<file path="src/rtl/metering_event_arbiter_if.sv">
// Handshake bundle between event requesters and the metering arbiter.
// master drives event strobes and controls; slave (the arbiter) drives pulse/status.
interface metering_event_arbiter_if #(
  parameter int NUM_REQ = 4
);
  logic [NUM_REQ-1:0] ev_in;
  logic               meter_en;
  logic               ovf_clr;
  logic               metering_event;
  logic [2:0]         grant_id;
  logic               pending_any;
  logic [NUM_REQ-1:0] ovf;
  logic [31:0]        total_events;

  modport master (
    output ev_in, meter_en, ovf_clr,
    input  metering_event, grant_id, pending_any, ovf, total_events
  );

  modport slave (
    input  ev_in, meter_en, ovf_clr,
    output metering_event, grant_id, pending_any, ovf, total_events
  );
endinterface

</file>
<file path="src/rtl/metering_event_arbiter.sv">
// Round-robin arbiter turning per-requester event counts into spaced metering pulses.
// Optional macro METER_TOTAL_CNT_EN adds a 32-bit issued-pulse counter on total_events.
module metering_event_arbiter #(
  parameter int NUM_REQ = 4,
  parameter int CNT_W   = 8,
  parameter int GAP     = 2
) (
  input  logic clk,
  input  logic rst_n,
  metering_event_arbiter_if.slave bus
);

  typedef enum logic [1:0] {ST_IDLE, ST_ISSUE, ST_GAP} state_t;

  localparam logic [CNT_W-1:0] CNT_MAX  = '1;
  localparam logic [CNT_W-1:0] CNT_ONE  = {{(CNT_W-1){1'b0}}, 1'b1};
  localparam logic [7:0]       GAP_LOAD = (GAP > 0) ? 8'(GAP - 1) : 8'd0;

  state_t             state, state_nxt;
  logic [CNT_W-1:0]   pending     [NUM_REQ];
  logic [CNT_W-1:0]   pending_nxt [NUM_REQ];
  logic [NUM_REQ-1:0] nonzero;
  logic [NUM_REQ-1:0] ovf_set;
  logic [NUM_REQ-1:0] ovf_q;
  logic [7:0]         gap_cnt, gap_cnt_nxt;
  logic [2:0]         last_grant, winner, grant_q;
  logic               issue, any_pend, pany_nxt, pulse_q, pany_q;

  // Saturating counter step: MSB of the result flags a dropped event.
  function automatic logic [CNT_W:0] sat_step(input logic [CNT_W-1:0] cur,
                                              input logic inc, input logic dec);
    logic [CNT_W:0] r;
    r = {1'b0, cur};
    if (inc && !dec) begin
      if (cur == CNT_MAX) r = {1'b1, cur};
      else                r = {1'b0, cur + CNT_ONE};
    end else if (dec && !inc) begin
      r = {1'b0, cur - CNT_ONE};
    end
    return r;
  endfunction

  always_comb begin
    nonzero = '0;
    for (int j = 0; j < NUM_REQ; j++) nonzero[j] = |pending[j];
    any_pend = |nonzero;
  end

  // Closest nonzero requester after last_grant, measured as a rotating distance.
  always_comb begin
    int best;
    int d;
    winner = '0;
    best   = NUM_REQ;
    d      = 0;
    for (int j = 0; j < NUM_REQ; j++) begin
      d = j - int'(last_grant) - 1;
      if (d < 0) d = d + NUM_REQ;
      if (nonzero[j] && d < best) begin
        best   = d;
        winner = 3'(j);
      end
    end
  end

  always_comb begin
    state_nxt   = state;
    gap_cnt_nxt = gap_cnt;
    issue       = 1'b0;
    case (state)
      ST_IDLE: begin
        if (bus.meter_en && any_pend) begin
          issue     = 1'b1;
          state_nxt = ST_ISSUE;
        end
      end
      ST_ISSUE: begin
        if (GAP == 0) begin
          if (bus.meter_en && any_pend) issue = 1'b1;
          else                          state_nxt = ST_IDLE;
        end else begin
          state_nxt   = ST_GAP;
          gap_cnt_nxt = GAP_LOAD;
        end
      end
      ST_GAP: begin
        if (gap_cnt == 8'd0) begin
          if (bus.meter_en && any_pend) begin
            issue     = 1'b1;
            state_nxt = ST_ISSUE;
          end else begin
            state_nxt = ST_IDLE;
          end
        end else begin
          gap_cnt_nxt = gap_cnt - 8'd1;
        end
      end
      default: state_nxt = ST_IDLE;
    endcase
  end

  always_comb begin
    pany_nxt = 1'b0;
    ovf_set  = '0;
    for (int j = 0; j < NUM_REQ; j++) begin
      {ovf_set[j], pending_nxt[j]} = sat_step(pending[j], bus.ev_in[j],
                                              issue && (winner == 3'(j)));
      pany_nxt = pany_nxt | (|pending_nxt[j]);
    end
  end

  always_ff @(posedge clk or negedge rst_n) begin
    if (!rst_n) begin
      state      <= ST_IDLE;
      gap_cnt    <= 8'd0;
      pulse_q    <= 1'b0;
      grant_q    <= 3'd0;
      pany_q     <= 1'b0;
      ovf_q      <= '0;
      last_grant <= 3'(NUM_REQ - 1);
      for (int j = 0; j < NUM_REQ; j++) pending[j] <= '0;
    end else begin
      state   <= state_nxt;
      gap_cnt <= gap_cnt_nxt;
      pulse_q <= issue;
      pany_q  <= pany_nxt;
      // A same-cycle overflow overrides the clear for that bit.
      ovf_q   <= (ovf_q & ~{NUM_REQ{bus.ovf_clr}}) | ovf_set;
      for (int j = 0; j < NUM_REQ; j++) pending[j] <= pending_nxt[j];
      if (issue) begin
        grant_q    <= winner;
        last_grant <= winner;
      end
    end
  end

  assign bus.metering_event = pulse_q;
  assign bus.grant_id       = grant_q;
  assign bus.pending_any    = pany_q;
  assign bus.ovf            = ovf_q;

`ifdef METER_TOTAL_CNT_EN
  logic [31:0] total_q;

  always_ff @(posedge clk or negedge rst_n) begin
    if (!rst_n)     total_q <= 32'd0;
    else if (issue) total_q <= total_q + 32'd1;
  end

  assign bus.total_events = total_q;
`else
  assign bus.total_events = 32'd0;
`endif

endmodule

</file>
<file path="src/flat_wrapper.sv">
// flat-port wrapper written by rule: the top's interface ports become plain ports
module metering_event_arbiter_flat 
#(
  parameter int NUM_REQ = 4,
  parameter int CNT_W   = 8,
  parameter int GAP     = 2
)
  (clk, rst_n, bus_ev_in, bus_meter_en, bus_ovf_clr, bus_metering_event, bus_grant_id, bus_pending_any, bus_ovf, bus_total_events);
  metering_event_arbiter_if #(.NUM_REQ(NUM_REQ)) bus_i ();
  input  logic clk;
  input  logic rst_n;
  input wire logic [$bits(bus_i.ev_in)-1:0] bus_ev_in;
  input wire logic [$bits(bus_i.meter_en)-1:0] bus_meter_en;
  input wire logic [$bits(bus_i.ovf_clr)-1:0] bus_ovf_clr;
  output wire logic [$bits(bus_i.metering_event)-1:0] bus_metering_event;
  output wire logic [$bits(bus_i.grant_id)-1:0] bus_grant_id;
  output wire logic [$bits(bus_i.pending_any)-1:0] bus_pending_any;
  output wire logic [$bits(bus_i.ovf)-1:0] bus_ovf;
  output wire logic [$bits(bus_i.total_events)-1:0] bus_total_events;
  assign bus_i.ev_in = bus_ev_in;
  assign bus_i.meter_en = bus_meter_en;
  assign bus_i.ovf_clr = bus_ovf_clr;
  assign bus_metering_event = bus_i.metering_event;
  assign bus_grant_id = bus_i.grant_id;
  assign bus_pending_any = bus_i.pending_any;
  assign bus_ovf = bus_i.ovf;
  assign bus_total_events = bus_i.total_events;
  metering_event_arbiter #(.NUM_REQ(NUM_REQ), .CNT_W(CNT_W), .GAP(GAP)) u_core (.clk(clk), .rst_n(rst_n), .bus(bus_i));
endmodule
</file>
<file path="config.mk">
export PLATFORM = asap7
export DESIGN_NAME = metering_event_arbiter_flat
export DESIGN_NICKNAME = d
export VERILOG_FILES = /design/src/rtl/metering_event_arbiter_if.sv /design/src/rtl/metering_event_arbiter.sv /design/src/flat_wrapper.sv
export SDC_FILE = /design/constraint.sdc
export NUM_CORES = 1
export LEC_CHECK = 0
export ABC_CLOCK_PERIOD_IN_PS = 340
export CAP_MARGIN = 15
export CORE_MARGIN = 3
export CORE_UTILIZATION = 58
export CORNER = BC
export DETAILED_ROUTE_END_ITERATION = 10
export DONT_BUFFER_PORTS = 1
export GPL_TIMING_DRIVEN = 1
export MAX_ROUTING_LAYER = M5
export PLACE_DENSITY = 0.89
export SLEW_MARGIN = 20
export SYNTH_ARGS = -nofsm -noshare
export SYNTH_HDL_FRONTEND = slang
export SYNTH_SLANG_ARGS = --single-unit
export TNS_END_PERCENT = 1
</file>
<file path="constraint.sdc">
# times in ps, capacitances in fF
create_clock -name clk -period 340 [get_ports clk]
set_input_delay 17 -clock clk [delete_from_list [all_inputs] [get_ports clk]]
set_output_delay 17 -clock clk [all_outputs]
set_load 5 [all_outputs]
</file>
# Word-level counts from Yosys, hierarchy flattened
# Index checks and enable logic that the tools add are counted.
dict set report classes {
  addsub 21
  magnitude_cmp 8
  eq_ne 12
  mux 31
  bitwise_logic 6
  n_reduce_logical 40
}
# cell n
set ops {}
lappend ops {{32-bit 2-to-1 mux} 7}
lappend ops {{32-bit by 4-bit adder with 32-bit output (second input constant)} 4}
lappend ops {{32-bit by 1-bit less-than comparator with 1-bit output (second input constant)} 4}
lappend ops {{32-bit by 2-bit subtractor with 32-bit output (second input constant)} 4}
lappend ops {{32-bit less-than comparator} 3}
lappend ops {{9-bit 2-to-1 mux} 8}
lappend ops {{8-bit OR reduction} 8}
lappend ops {{8-bit 2-to-1 mux} 5}
lappend ops {{8-bit by 1-bit subtractor with 8-bit output (second input constant)} 5}
lappend ops {{8-bit by 1-bit adder with 8-bit output (second input constant)} 4}
lappend ops {{8-bit equality test (second input constant)} 4}
lappend ops {{32-bit by 4-bit less-than comparator with 1-bit output (second input constant)} 1}
lappend ops {{32-bit OR reduction} 1}
lappend ops {{1-bit logical AND} 17}
lappend ops {{8-bit case mux with 2 select lines} 1}
lappend ops {{1-bit zero test} 8}
lappend ops {{8-bit zero test} 1}
lappend ops {{2-bit 2-to-1 mux} 4}
lappend ops {{1-bit by 3-bit subtractor with 4-bit output (first input constant)} 2}
lappend ops {{2-bit by 3-bit subtractor with 4-bit output (first input constant)} 2}
lappend ops {{2-bit equality test (second input constant)} 3}
lappend ops {{2-bit case mux with 3 select lines} 1}
lappend ops {{4-bit AND} 1}
lappend ops {{2-bit by 1-bit equality test with 1-bit output (second input constant)} 2}
lappend ops {{other kinds (11)} 18}
dict set report totals {
  regBits 54
  inputBits 8
  out_inout_bits 41
  elab_cells 129
}

# Depth between registers and ports, before layout
# Gate-level depths: netlist of run 1.
dict set report depth {
  depth_word 25
  ltp_mapped 12
  ltp_nobuf 10
}

# Worst setup path after synthesis of run 1
# Ideal clock, no wire load.
dict set report synth_timing {
  path_kind {reg2reg}
  startpoint {register u_core.pending[24] in the netlist's numbering}
  endpoint {register u_core.pany_q, in the netlist u_core.bus.pending_any}
  setup_time_ps 6.0
  t_arrival_ps 336.2
  required_ps 334.0
  path_slack_ps -2.2
  stages_incl_launch_ff 12
  path_buffers 1
  period_less_slack_ps 342.2
  path_cell_list {DFFASRHQNx1 -> AND4x1 -> AND2x2 -> AND3x1 -> OA31x2 -> BUFx6f -> AND5x1 -> AOI21x1 -> OR5x1 -> OR5x1 -> OR5x1 -> OR4x1}
}
dict set report synth_via {
  elab_chain_cells 21
  word_cells_on_any_way 58
  cone_classes {add/sub (2); order compare (3); eq/ne (4); mux (18); bitwise (3); reduce/logical (28)}
}
# item line
set synth_lines {}
lappend synth_lines {{from (decl)} metering_event_arbiter.sv:20} ;# logic [CNT_W-1:0] pending [NUM_REQ];
lappend synth_lines {{8-bit OR reduction} metering_event_arbiter.sv:45} ;# for (int j = 0; j < NUM_REQ; j++) nonzero[j] = |pending[j];
lappend synth_lines {{1-bit logical AND} metering_event_arbiter.sv:59} ;# if (nonzero[j] && d < best) begin
lappend synth_lines {{32-bit 2-to-1 mux} metering_event_arbiter.sv:59}
lappend synth_lines {{32-bit less-than comparator} metering_event_arbiter.sv:59}
lappend synth_lines {{1-bit logical AND} metering_event_arbiter.sv:59}
lappend synth_lines {{32-bit 2-to-1 mux} metering_event_arbiter.sv:59}
lappend synth_lines {{32-bit less-than comparator} metering_event_arbiter.sv:59}
lappend synth_lines {{1-bit logical AND} metering_event_arbiter.sv:59}
lappend synth_lines {{[5 not listed]} --}
lappend synth_lines {{1-bit logical AND} metering_event_arbiter.sv:107} ;# issue && (winner == 3'(j)));
lappend synth_lines {{1-bit logical AND or 1-bit zero test (tied branches)} {metering_event_arbiter.sv:37, metering_event_arbiter.sv:34}}
lappend synth_lines {{8-bit 2-to-1 mux or 1-bit logical AND (tied branches)} {metering_event_arbiter.sv:37, metering_event_arbiter.sv:34}}
lappend synth_lines {{9-bit 2-to-1 mux} metering_event_arbiter.sv:34} ;# if (inc && !dec) begin
lappend synth_lines {{8-bit OR reduction} metering_event_arbiter.sv:108} ;# pany_nxt = pany_nxt | (|pending_nxt[j]);
lappend synth_lines {{1-bit bitwise OR (2 in series)} metering_event_arbiter.sv:108}
lappend synth_lines {{1-bit bitwise OR (*)} metering_event_arbiter.sv:108}
lappend synth_lines {{named net u_core.pany_nxt} metering_event_arbiter.sv:27} ;# logic issue, any_pend, pany_nxt, pulse_q, pany_q;
lappend synth_lines {{to (signal assigned)} metering_event_arbiter.sv:126} ;# pany_q <= pany_nxt;
lappend synth_lines {{to (decl)} metering_event_arbiter.sv:27}
# The timed path passes the listed nets; every way through them passes the cells marked *.
# A chain may end at the register's enable or synchronous reset.

# Worst setup path in the final report of run 1
dict set report layout_timing {
  startpoint {register u_core.pending[17] in the netlist's numbering}
  endpoint {register u_core.pany_q, in the netlist u_core.bus.pending_any}
}
dict set report layout_via {
  elab_chain_cells 18
  word_cells_on_any_way 55
  cone_classes {add/sub (2); order compare (2); eq/ne (4); mux (17); bitwise (3); reduce/logical (27)}
}
# item line
set layout_lines {}
lappend layout_lines {{8-bit OR reduction} metering_event_arbiter.sv:45}
lappend layout_lines {{1-bit logical AND} metering_event_arbiter.sv:59}
lappend layout_lines {{32-bit 2-to-1 mux} metering_event_arbiter.sv:59}
lappend layout_lines {{32-bit less-than comparator} metering_event_arbiter.sv:59}
lappend layout_lines {{1-bit logical AND} metering_event_arbiter.sv:59}
lappend layout_lines {{32-bit 2-to-1 mux} metering_event_arbiter.sv:59}
lappend layout_lines {{32-bit less-than comparator} metering_event_arbiter.sv:59}
lappend layout_lines {{1-bit logical AND} metering_event_arbiter.sv:59}
lappend layout_lines {{[2 not listed]} --}
lappend layout_lines {{1-bit logical AND} metering_event_arbiter.sv:107}
lappend layout_lines {{1-bit logical AND or 1-bit zero test (tied branches)} {metering_event_arbiter.sv:37, metering_event_arbiter.sv:34}}
lappend layout_lines {{8-bit 2-to-1 mux or 1-bit logical AND (tied branches)} {metering_event_arbiter.sv:37, metering_event_arbiter.sv:34}}
lappend layout_lines {{9-bit 2-to-1 mux} metering_event_arbiter.sv:34}
lappend layout_lines {{8-bit OR reduction} metering_event_arbiter.sv:108}
lappend layout_lines {{1-bit bitwise OR (2 in series)} metering_event_arbiter.sv:108}
lappend layout_lines {{1-bit bitwise OR (*)} metering_event_arbiter.sv:108}
lappend layout_lines {{named net u_core.pany_nxt} metering_event_arbiter.sv:27}
# Marked as above.

==> results of run 1 <==
[worst min-delay path by stage]
stage / startpoint / endpoint / slack [ps] / depth (start not counted)
after global routing: bus_ev_in[2] / u_core.pending[9]$_DFF_PN0_ / -0.2 / 3
after global placement: rst_n / u_core.bus.ovf[3]$_DFF_PN0_ / 7 / 0
after CTS: bus_ev_in[0] / u_core.bus.ovf[0]$_DFF_PN0_ / 0.3 / 3
final: rst_n / u_core.pending[1]$_DFF_PN0_ / -0.09 / 1
after floorplan: rst_n / u_core.last_grant[0]$_DFFE_PN1P_ / -9 / 0
after detailed placement: rst_n / u_core.pending[1]$_DFF_PN0_ / 6 / 0
[worst register-to-register path, stage by stage, from the launching register on]
cell and delay [ps]:
DFFASRHQNx1 50, AND5x2 35, AO21x2 21, AND3x1 21, OA31x2 37, AND5x1 39, AOI21x1 11, OR5x1 32
OR5x1 31, OR5x1 28, OR4x1 25
[placed cells by master (no fill, tap or decap), drive strengths merged, types with 8 or more instances in the layout]
| master | synthesis | layout |
|---|---|---|
| AND2 | 28 | 28 |
| AND3 | 29 | 29 |
| AND4 | 15 | 15 |
| AND5 | 10 | 10 |
| AO21 | 23 | 23 |
| AO32 | 10 | 10 |
| BUF | 46 | 72 |
| DFFASRHQN | 52 | 52 |
| INV | 51 | 54 |
| NAND2 | 22 | 22 |
| NOR2 | 16 | 16 |
| OA21 | 11 | 11 |
| OAI21 | 9 | 9 |
| OR3 | 20 | 20 |
| OR4 | 18 | 18 |
| OR5 | 8 | 8 |
| TIEHI | 1 | 52 |
| TIELO | 1 | 33 |
| XNOR2 | 13 | 13 |
[state kept, by name (all words and copies together) (netlist names)]
signal                     flops
u_core.bus.metering_event      1
u_core.state                   2
u_core.bus.pending_any         1
u_core.bus.grant_id            2
u_core.gap_cnt                 8
u_core.pending                32
u_core.bus.ovf                 4
u_core.last_grant              2
[metal layers]
metal / GRT usage [%] / part of all wire (%)
M2: 13.0 / 32
M3: 12.5 / 49
M4: 2.54 / 16
M5: 0.989 / 1.8
M6: - / 0
M7: - / 0
[stage by stage]
stage	instance area (um2)	hold WS [ps]	utilization, %	setup WS (ps)	cells
floorplan	60.3	-8.79	-	1.43	515
global placement	62.5	6.78	67.3	10.9	584
detailed placement	62.5	6.01	67.3	5.91	584
CTS	64.5	0.283	69.5	0.0533	610
global route	65.0	-0.155	69.9	1.61	614
finish	65.0	-0.0934	69.9	7.51	614
[cell type report]
| class | count | area, um2 |
|---|---|---|
| flip-flops and latches | 52 | 19.7 |
| inverters | 51 | 2.23 |
| tie cells | 85 | 3.72 |
| clock inverters | 3 | 0.262 |
| fillers | 475 | 27.9 |
| repair buffers | 67 | 5.67 |
| multi-input cells | 281 | 31.0 |
| well taps | 70 | 2.04 |
| clock buffers | 5 | 0.365 |
[cells by family after synthesis]
logic type | synth area share, %
simple gates | 31.0
buf+inv | 10.6
compound gates | 19.7
flops | 34.8
xor+xnor | 3.68
other cells | 0.154
[power by group through the flow]
stage / combinational (W) / clock, W / sequential (W)
floorplan: 0.000614 / 0 / 0.000461
global placement: 0.000799 / 0 / 0.000416
detailed placement: 0.000811 / 0 / 0.000419
CTS: 0.000834 / 0.000107 / 0.000412
global route: 0.000884 / 0.000115 / 0.000418
finish: 0.000854 / 0.000107 / 0.000413
[what timing repair did]
item,CTS,global route
hold buffers,15,2
resized for setup,0,2
pin swaps,3,10
hold endpoints to repair,68,2
endpoints found under the setup margin,1,1
setup buffers,3,3
==> impl_results.md, run 1 <==
* Clock-pin slew on the worst setup and hold paths at 38 ps
* Setup crit end: u_core.bus.pending_any$_DFF_PN0_
* Cell family with most CP delay: simple AND/OR/NAND/NOR gates
* Sequential fraction of design power at 30.1%
* Clk Latency, worst-skew pair at between 40 and 50 ps
* Status: finished, violations left
* 1st-pass router iterations at 4
* Drt drc at 0
* Synth cell count leaders: DFFASRHQNx1 (52), INVx1 (51), BUFx2 (41), AND3x1 (29), AND2x2 (27)
* Worst-margin pin slew at 172 ps
* Die area at ~250 um2
* Cell taking the most area after synthesis: DFFASRHQNx1
* Clock Power Share at 7.8%
* Share of the synthesized area in the top cell type at 34.8%
* RSZ-0062 raised after global routing: false
* Crit-path max FO at 12
* Final GP Congestion at about 0.62
* Reg2reg start: u_core.pending[17]$_DFF_PN0_
* Setup_tns at 0 ps
* Detailed-route via count at 4426
* Switching Share at about 44%
* Hold_ws at -0.0934 ps
* Sequential share of the synthesized area at 34.8%
* Fmax achieved at 3.01 GHz
* Worst Hold Class: in -> async
* R2r setup slk at 8 ps
* Worst rel slew slack at 46.3%
* Critical Path Max Stage Delay at ~50 ps
* Buffers on Ports at 0
* Pint at between 0.0007 and 0.0008 W
* Antenna diode count at 0
* # clock sinks at 52
* Critical Path Source Type: flop
* Top FF cell, synth: DFFASRHQNx1
* Crit-path slowest cell: DFFASRHQNx1
* Switch Pwr at 0.000604 W
* Post-DP HPWL at 1.02 mm
* Max cap viols at 0
* Worst-case vdd ir drop at 6.24 mV
* CTS tree: built
* Power, Total at 0.00137 W
* Flops & latches, synth at 52
* Routed wire length at 1.28 mm
* Overall Global Routing Usage at 7.83%
* First-pass GRT wire length at ~2.0 mm
* Vias in the first global route at 3997
* Comb power frac at 62.1%
* Gr ovfl total at 0
* Die width at 15.9 um
* Final-stage net count at around 550
* Wire length on M2 at 415 um
* Die height at 15.9 um
* Fin crit share at 97.8%
* Initial Utilization at between 60% and 70%
* CP most frequent cell: OR5x1
* R2R Path End: u_core.bus.pending_any$_DFF_PN0_
* Final setup vio count at 0
* Mapped cell area at 56.6 um2
* Share of layout cells above drive strength 1 at between 20% and 30%
* DRT iter0 DRCs at 151
* CTS root buffer: BUFx2
* WP depth at 10
* CP Capture Type: flop
* CTS HTree Levels at 2
* Syn. warnings at 1
* Clk_skew at 5.57 ps
* Slew Viols, Final at 0
* Wire per inst at 2.09 um
* Worst path cell trace: AND5x2, AO21x2, AND3x1, OA31x2, AND5x1, AOI21x1, OR5x1, OR5x1, OR5x1, OR4x1
* M4 wire length at 208 um
* Cells after synthesis at 432
* Cell Rows at 35
* Final Hold Viols at 1
* Mean post-synth cell area at roughly 0.13 um2
* Area delta synth->final at 14.7%
* M3 routed WL at 634 um
* Post-synthesis async set-or-reset flop share at 100%
* Synth cell types at 41
* Leakage power at around 34 nW
* Failing checks: hold timing
* Synth top area cells: DFFASRHQNx1 (35%), BUFx2 (5.3%), AND3x1 (4.5%)
* CP Data Arrival Time at 374 ps
* Critical Path RT at 381 ps
* Power density cells at between 20000 and 25000 mW/mm2
* Buf/Inv on CP at 0
* Core footprint at 92.9 um2
* WS Path Type: reg -> reg
* Pin count of the biggest net entering global routing at 53
* Post-route ant nets at 0
* Max clock buf depth at 2
* Worst Reg-to-Reg Cells at 10
* Most common cell in the netlist: DFFASRHQNx1
* Final critical-path required period at 332 ps
* Num CTS Buffers at 5
* IO Pins at 49
* Start point of the critical path: u_core.pending[17]$_DFF_PN0_
* Drt via density at 7.21
Power figures use the tool's default switching activity.
==> run 2, diff against run 1 <==
CORE_MARGIN = default   (was 3)
==> run 2 against run 1 <==
Register-to-register slack lost 4 ps. First-iteration DRC count decreased by 2.6%. Hold slack better by 0.093 ps. Final cell count increased by 0.98%. Maximum frequency down 1.1%. Die area shrank 44%. The flow still finishes with violations (hold timing). Critical path depth grew 2. Non-clock buffer count up 3. Clock power is 10% higher. Sequential share of layout area is 0.28 points lower.
==> impl_results.md, run 2 (synthesis gave the netlist of run 1 again) <==
* Num CTS Buffers at 5
* Final Hold Viols at 0
* RSZ-0062 raised after global routing: false
* Critical Path Source Type: flop
* Buf/Inv on CP at 2
* Sequential fraction of design power at 29.4%
* Final critical-path required period at 336 ps
* Pin count of the biggest net entering global routing at 53
* Slew Viols, Final at 0
* Pre-CTS WS at -0.714 ps
* Post-DP Area at 62.1 um2
* Antenna diode count at 0
* Setup_tns at 0 ps
* Core footprint at 95.5 um2
* Drt via density at 7.24
* Final-stage net count at 555
* CTS HTree Levels at 2
* Worst Hold Class: in -> async
* Gr ovfl total at 0
* R2r setup slk at ~4 ps
* Fin crit share at 98.8%
* Comb power frac at 62.1%
* Drt drc at 0
* Critical Path Max Stage Delay at roughly 52 ps
* Failing checks: hold timing
* Final setup margin at 3.96 ps
* Cell family with most CP delay: simple AND/OR/NAND/NOR gates
* Footprint of the multi-input gates at 31.1 um2
* Overall Global Routing Usage at 13.5%
* Worst-case vdd ir drop at 6.65 mV
* CTS root buffer: BUFx2
* Initial Utilization at between 50% and 60%
* Worst-margin pin slew at about 180 ps
* Fmax achieved at 2.98 GHz
* Buffers on Ports at 0
* Most frequent cells in the layout: BUFx3 (53), DFFASRHQNx1 (52), TIEHIx1 (52), INVx1 (51), TIELOx1 (33)
* Worst rel slew slack at 44.9%
* Crit-path max FO at 5
* Post-DP HPWL at ~910 um
* Post-route ant nets at 0
* Switch Pwr at around 0.00061 W
* Die width at 11.9 um
* Hold_ws at -0.000847 ps
* Vias in the first global route at ~4k
* Share of layout cells above drive strength 1 at 29.4%
* Cell Rows at 36
* Detailed-route via count at ~4.5k
* Clk_skew at between 6 and 7 ps
* Area delta synth->final at 15.8%
* Switching Share at 43.4%
* Final GP Congestion at 0.666
* Critical Path RT at between 300 and 400 ps
* Routed wire length at between 1 and 1.5 mm
* DRT iter0 DRCs at about 150
* Power density cells at 21300 mW/mm2
* Max cap viols at 0
* Status: finished, violations left
* Clock-pin slew on the worst setup and hold paths at 40 ps
* Final setup vio count at 0
* Die height at 11.9 um
* Final core occ at 68.6%
* Crit-path slowest cell: DFFASRHQNx1
* Fillers at between 400 and 500
* Design area at approximately 66 um2
* CP Data Arrival Time at about 380 ps
* 1st-pass router iterations at 4
* Worst path cell trace: AND5x2, NAND2x1, BUFx3, OA21x2, OA211x2, BUFx3, NAND2x1, AND2x2, AO32x1, XNOR2x2, OR5x1, OR4x1
* Clk Latency, worst-skew pair at 45 ps
* CP Capture Type: flop
* Commonest non-fill, non-tap cell in the layout: BUFx3
* WS Path Type: reg -> reg
* Most flops, register: u_core.pending
* Max clock buf depth at 2
* Reg area at 19.7 um2
* CTS tree: built
* Clock Power Share at 8.4%
* # clock sinks at 52
* Wire per inst at 1.96 um
* Max reg flops at 32
* Pint at about 0.0008 W
* IO Pins at 49
* First-pass GRT wire length at between 1.5 and 2 mm
* Die area at 141 um2
* Leakage power at 34.7 nW
-- run 2: path summary, 6_finish.rpt --
kind | startpoint | end | cells after the start
worst min register to register | u_core.bus.grant_id[1]$_DFFE_PN0P_ | u_core.bus.grant_id[1]$_DFFE_PN0P_ | 1
max in group asynchronous | rst_n | u_core.last_grant[0]$_DFFE_PN1P_ | 1
worst max register to register | u_core.pending[19]$_DFF_PN0_ | u_core.bus.pending_any$_DFF_PN0_ | 12
worst min-delay path | rst_n | u_core.pending[27]$_DFF_PN0_ | 1
min in group clk | bus_ev_in[3] | u_core.pending[6]$_DFF_PN0_ | 4
worst max-delay path | u_core.pending[19]$_DFF_PN0_ | u_core.bus.pending_any$_DFF_PN0_ | 12
-- run 2: cell type report --
class	count	area share (%)
Inverter	51	3.40
Multi-Input combinational cell	282	47.5
Sequential cell	52	30.1
Tap cell	72	3.20
Tie cell	85	5.67
Timing Repair Buffer	70	9.07
Clock inverter	2	0.267
Clock buffer	6	0.823
-- run 2: per-stage QoR --
stage                     total power, W  std cells
after floorplan                  0.00107        515
final                            0.00140        620
after global routing             0.00144        620
after detailed placement         0.00121        581
after CTS                        0.00134        605
after global placement           0.00120        581
-- run 2: layer usage --
layer / track usage, % / vias to the layer above / wire length, um
M4: 1.91 / 41 / 137
M1: - / 1660 / -
M7: - / - / 0
M5: 2.70 / 0 / 37
M6: - / 0 / 0
M2: 23.3 / 2437 / 404
M3: 22.4 / 350 / 636
-- run 2: timing repair --
action                                  in CTS  in global routing
gates cloned                                 0                  1
pin swaps                                    0                 12
endpoints found under the setup margin       1                  1
hold buffers                                15                  1
gates resized for setup                      2                  0
setup buffers                                1                 13
hold endpoints to repair                    69                  2
-- run 2: power by group through the flow --
stage          clock [W]  sequential (W)  combinational, W
6_report        0.000118        0.000411          0.000868
5_1_grt         0.000124        0.000416          0.000897
4_1_cts         0.000118        0.000411          0.000813
3_5_place_dp           0        0.000419          0.000793
3_3_place_gp           0        0.000418          0.000782
2_1_floorplan          0        0.000461          0.000614
==> run 3, diff against run 2 <==
ABC_CLOCK_PERIOD_IN_PS = 426   (was 340)
CORE_MARGIN = 2   (was default)
CORE_UTILIZATION = 59   (was 58)
PLACE_DENSITY = 0.87   (was 0.89)
clock period = 426 ps   (was 340 ps; I/O delays follow)
==> run 3 against run 2 <==
The run now ends clean. Clock-buffer cell count is the same. Highest routed layer unchanged. Utilization shrank 3.2 points. Clock skew shrank 0.34 ps. Total power shrank 30%. Flip-flop and latch count is the same. Critical path depth shrank 2. Largest cell class unchanged. Maximum frequency shrank 9.5%. Sequential power shrank 4.9%. Combinational power shrank 43%. Final cell count shrank 9.7%. Die area grew 35%.
==> impl_results.md, run 3 (synthesis gave the netlist of run 1 again) <==
* Status: finished clean
* Final critical-path required period at around 370 ps
* CP Capture Type: flop
* Drt drc at 0
* Die area at 190 um2
* Post-DP HPWL at 858 um
* Reg area at 19.7 um2
* WS Path Type: reg -> reg
* # clock sinks at 52
* Buffers on Ports at 0
* Worst-margin pin slew at 170 ps
* CP Data Arrival Time at approximately 410 ps
* Worst-case vdd ir drop at 4.25 mV
* Post_cts resized at 0
* Slew Viols, Final at 0
* CTS tree: built
* DRT iter0 DRCs at 105
* Wire length on M2 at 379 um
* Clk_skew at 5.72 ps
* Footprint of the multi-input gates at approximately 31 um2
* Wire per inst at 2.01 um
* Leakage power at 29.6 nW
* Die height at 13.8 um
* IO Pins at 49
* Max clock buf depth at 2
* Worst Hold Class: in -> reg
* Antenna diode count at 0
* Share of layout cells above drive strength 1 at 20.6%
* Detailed-route via count at 4140
* M3 routed WL at about 560 um
* M4 wire length at 143 um
* Critical Path Source Type: flop
* CTS root buffer: BUFx2
* Post-CTS Setup Bufs at 0
* Max reg flops at 32
* Routed wire length at 1.13 mm
* Cell Rows at 35
* Num CTS Buffers at 5
* Post-route ant nets at 0
* Final setup vio count at 0
* Fillers at 484
* Clock-pin slew on the worst setup and hold paths at between 30 and 40 ps
* Final GP Congestion at 0.637
* Area delta synth->final at 6.10%
* Overall Global Routing Usage at a little under a tenth
* Fmax achieved at 2.69 GHz
* Vias in the first global route at between 3k and 4k
* Gr ovfl total at 0
* Highest routed layer: M5
* Final-stage net count at between 400 and 500
* Placed insts at roughly 540
* Core footprint at approximately 92 um2
* Most flops, register: u_core.pending
* Final Non-Filler Cells at 560
* Critical Path RT at 466 ps
* Worst rel slew slack at 47.0%
* 1st-pass router iterations at 4
* Drt via density at 7.39
* CTS Hold Buffers Added at 11
* Max cap viols at 0
* Die width at 13.8 um
* Clk Latency, worst-skew pair at between 40 and 50 ps
* Setup_tns at 0 ps
* CTS HTree Levels at 2
* RSZ-0062 raised after global routing: false
* First-pass GRT wire length at approximately 1.8 mm
* Final Hold Viols at 0
* Pin count of the biggest net entering global routing at 53
* Fin crit share at 87.2%
* Initial Utilization at about three fifths
* Power density cells at 16200 mW/mm2
* Most frequent cells in the layout: DFFASRHQNx1 (52), TIEHIx1 (52), INVx1 (51), TIELOx1 (33), AND3x1 (29)
* Crit-path max FO at 24
[run 3: cell types whose count changed in the layout (fill, tap and decap cells not counted), sizes merged]
cell / delta
AO31: -1
BUF: -57
[run 3: worst paths after layout]
kind	startpoint	slack (ps)	to	cells after the start
worst min register to register	u_core.bus.grant_id[1]$_DFFE_PN0P_	40	u_core.bus.grant_id[1]$_DFFE_PN0P_	1
worst max register to register	u_core.pending[17]$_DFF_PN0_	55	u_core.bus.pending_any$_DFF_PN0_	10
max in group asynchronous	rst_n	357	u_core.last_grant[1]$_DFFE_PN1P_	1
worst max-delay path	u_core.pending[17]$_DFF_PN0_	55	u_core.bus.pending_any$_DFF_PN0_	10
min in group asynchronous	rst_n	4	u_core.pending[6]$_DFF_PN0_	1
worst min-delay path	bus_ev_in[2]	4	u_core.pending[8]$_DFF_PN0_	3
[run 3: cell type report]
type	instances	area share [%]
clock buffers	6	0.728
tie cells	85	6.19
flip-flops and latches	52	32.8
clock inverters	2	0.291
repair buffers	13	1.58
inverters	51	3.71
well taps	70	3.40
multi-input cells	281	51.3
[run 3: routing by layer]
metal / vias to the layer above / track usage (%)
M5: 0 / 1.89
M1: 1541 / -
M3: 333 / 14.3
M7: - / -
M2: 2227 / 15.4
M4: 39 / 1.97
M6: 0 / -
[run 3: stage by stage]
stage | hold WS (ps) | setup slack, ps | util, % | cell area, um2 | total power [W]
detailed placement | 6.64 | 68.4 | 63.7 | 58.5 | 0.000877
floorplan | -4.49 | 83.8 | - | 60.3 | 0.000858
CTS | 1.32 | 62.0 | 65.3 | 59.9 | 0.000967
global route | 0.825 | 50.2 | 65.4 | 60.1 | 0.00101
finish | 3.89 | 54.5 | 65.4 | 60.1 | 0.000972
global placement | 6.55 | 71.6 | 63.7 | 58.5 | 0.000869
[run 3: report_power, final]
part	internal (W)	switching [W]
registers	0.000275	0.000116
logic	0.000227	0.000270
clock network	0.0000227	0.0000621
[run 3: critical path, stage by stage (launching register included)]
cell         delay (ps)
DFFASRHQNx1          66
AND5x2               38
NAND2x1              14
OR3x1                25
AO31x2               37
AND2x2               32
AO221x1              27
OR5x1                30
OR5x1                33
OR5x1                34
OR4x1                24
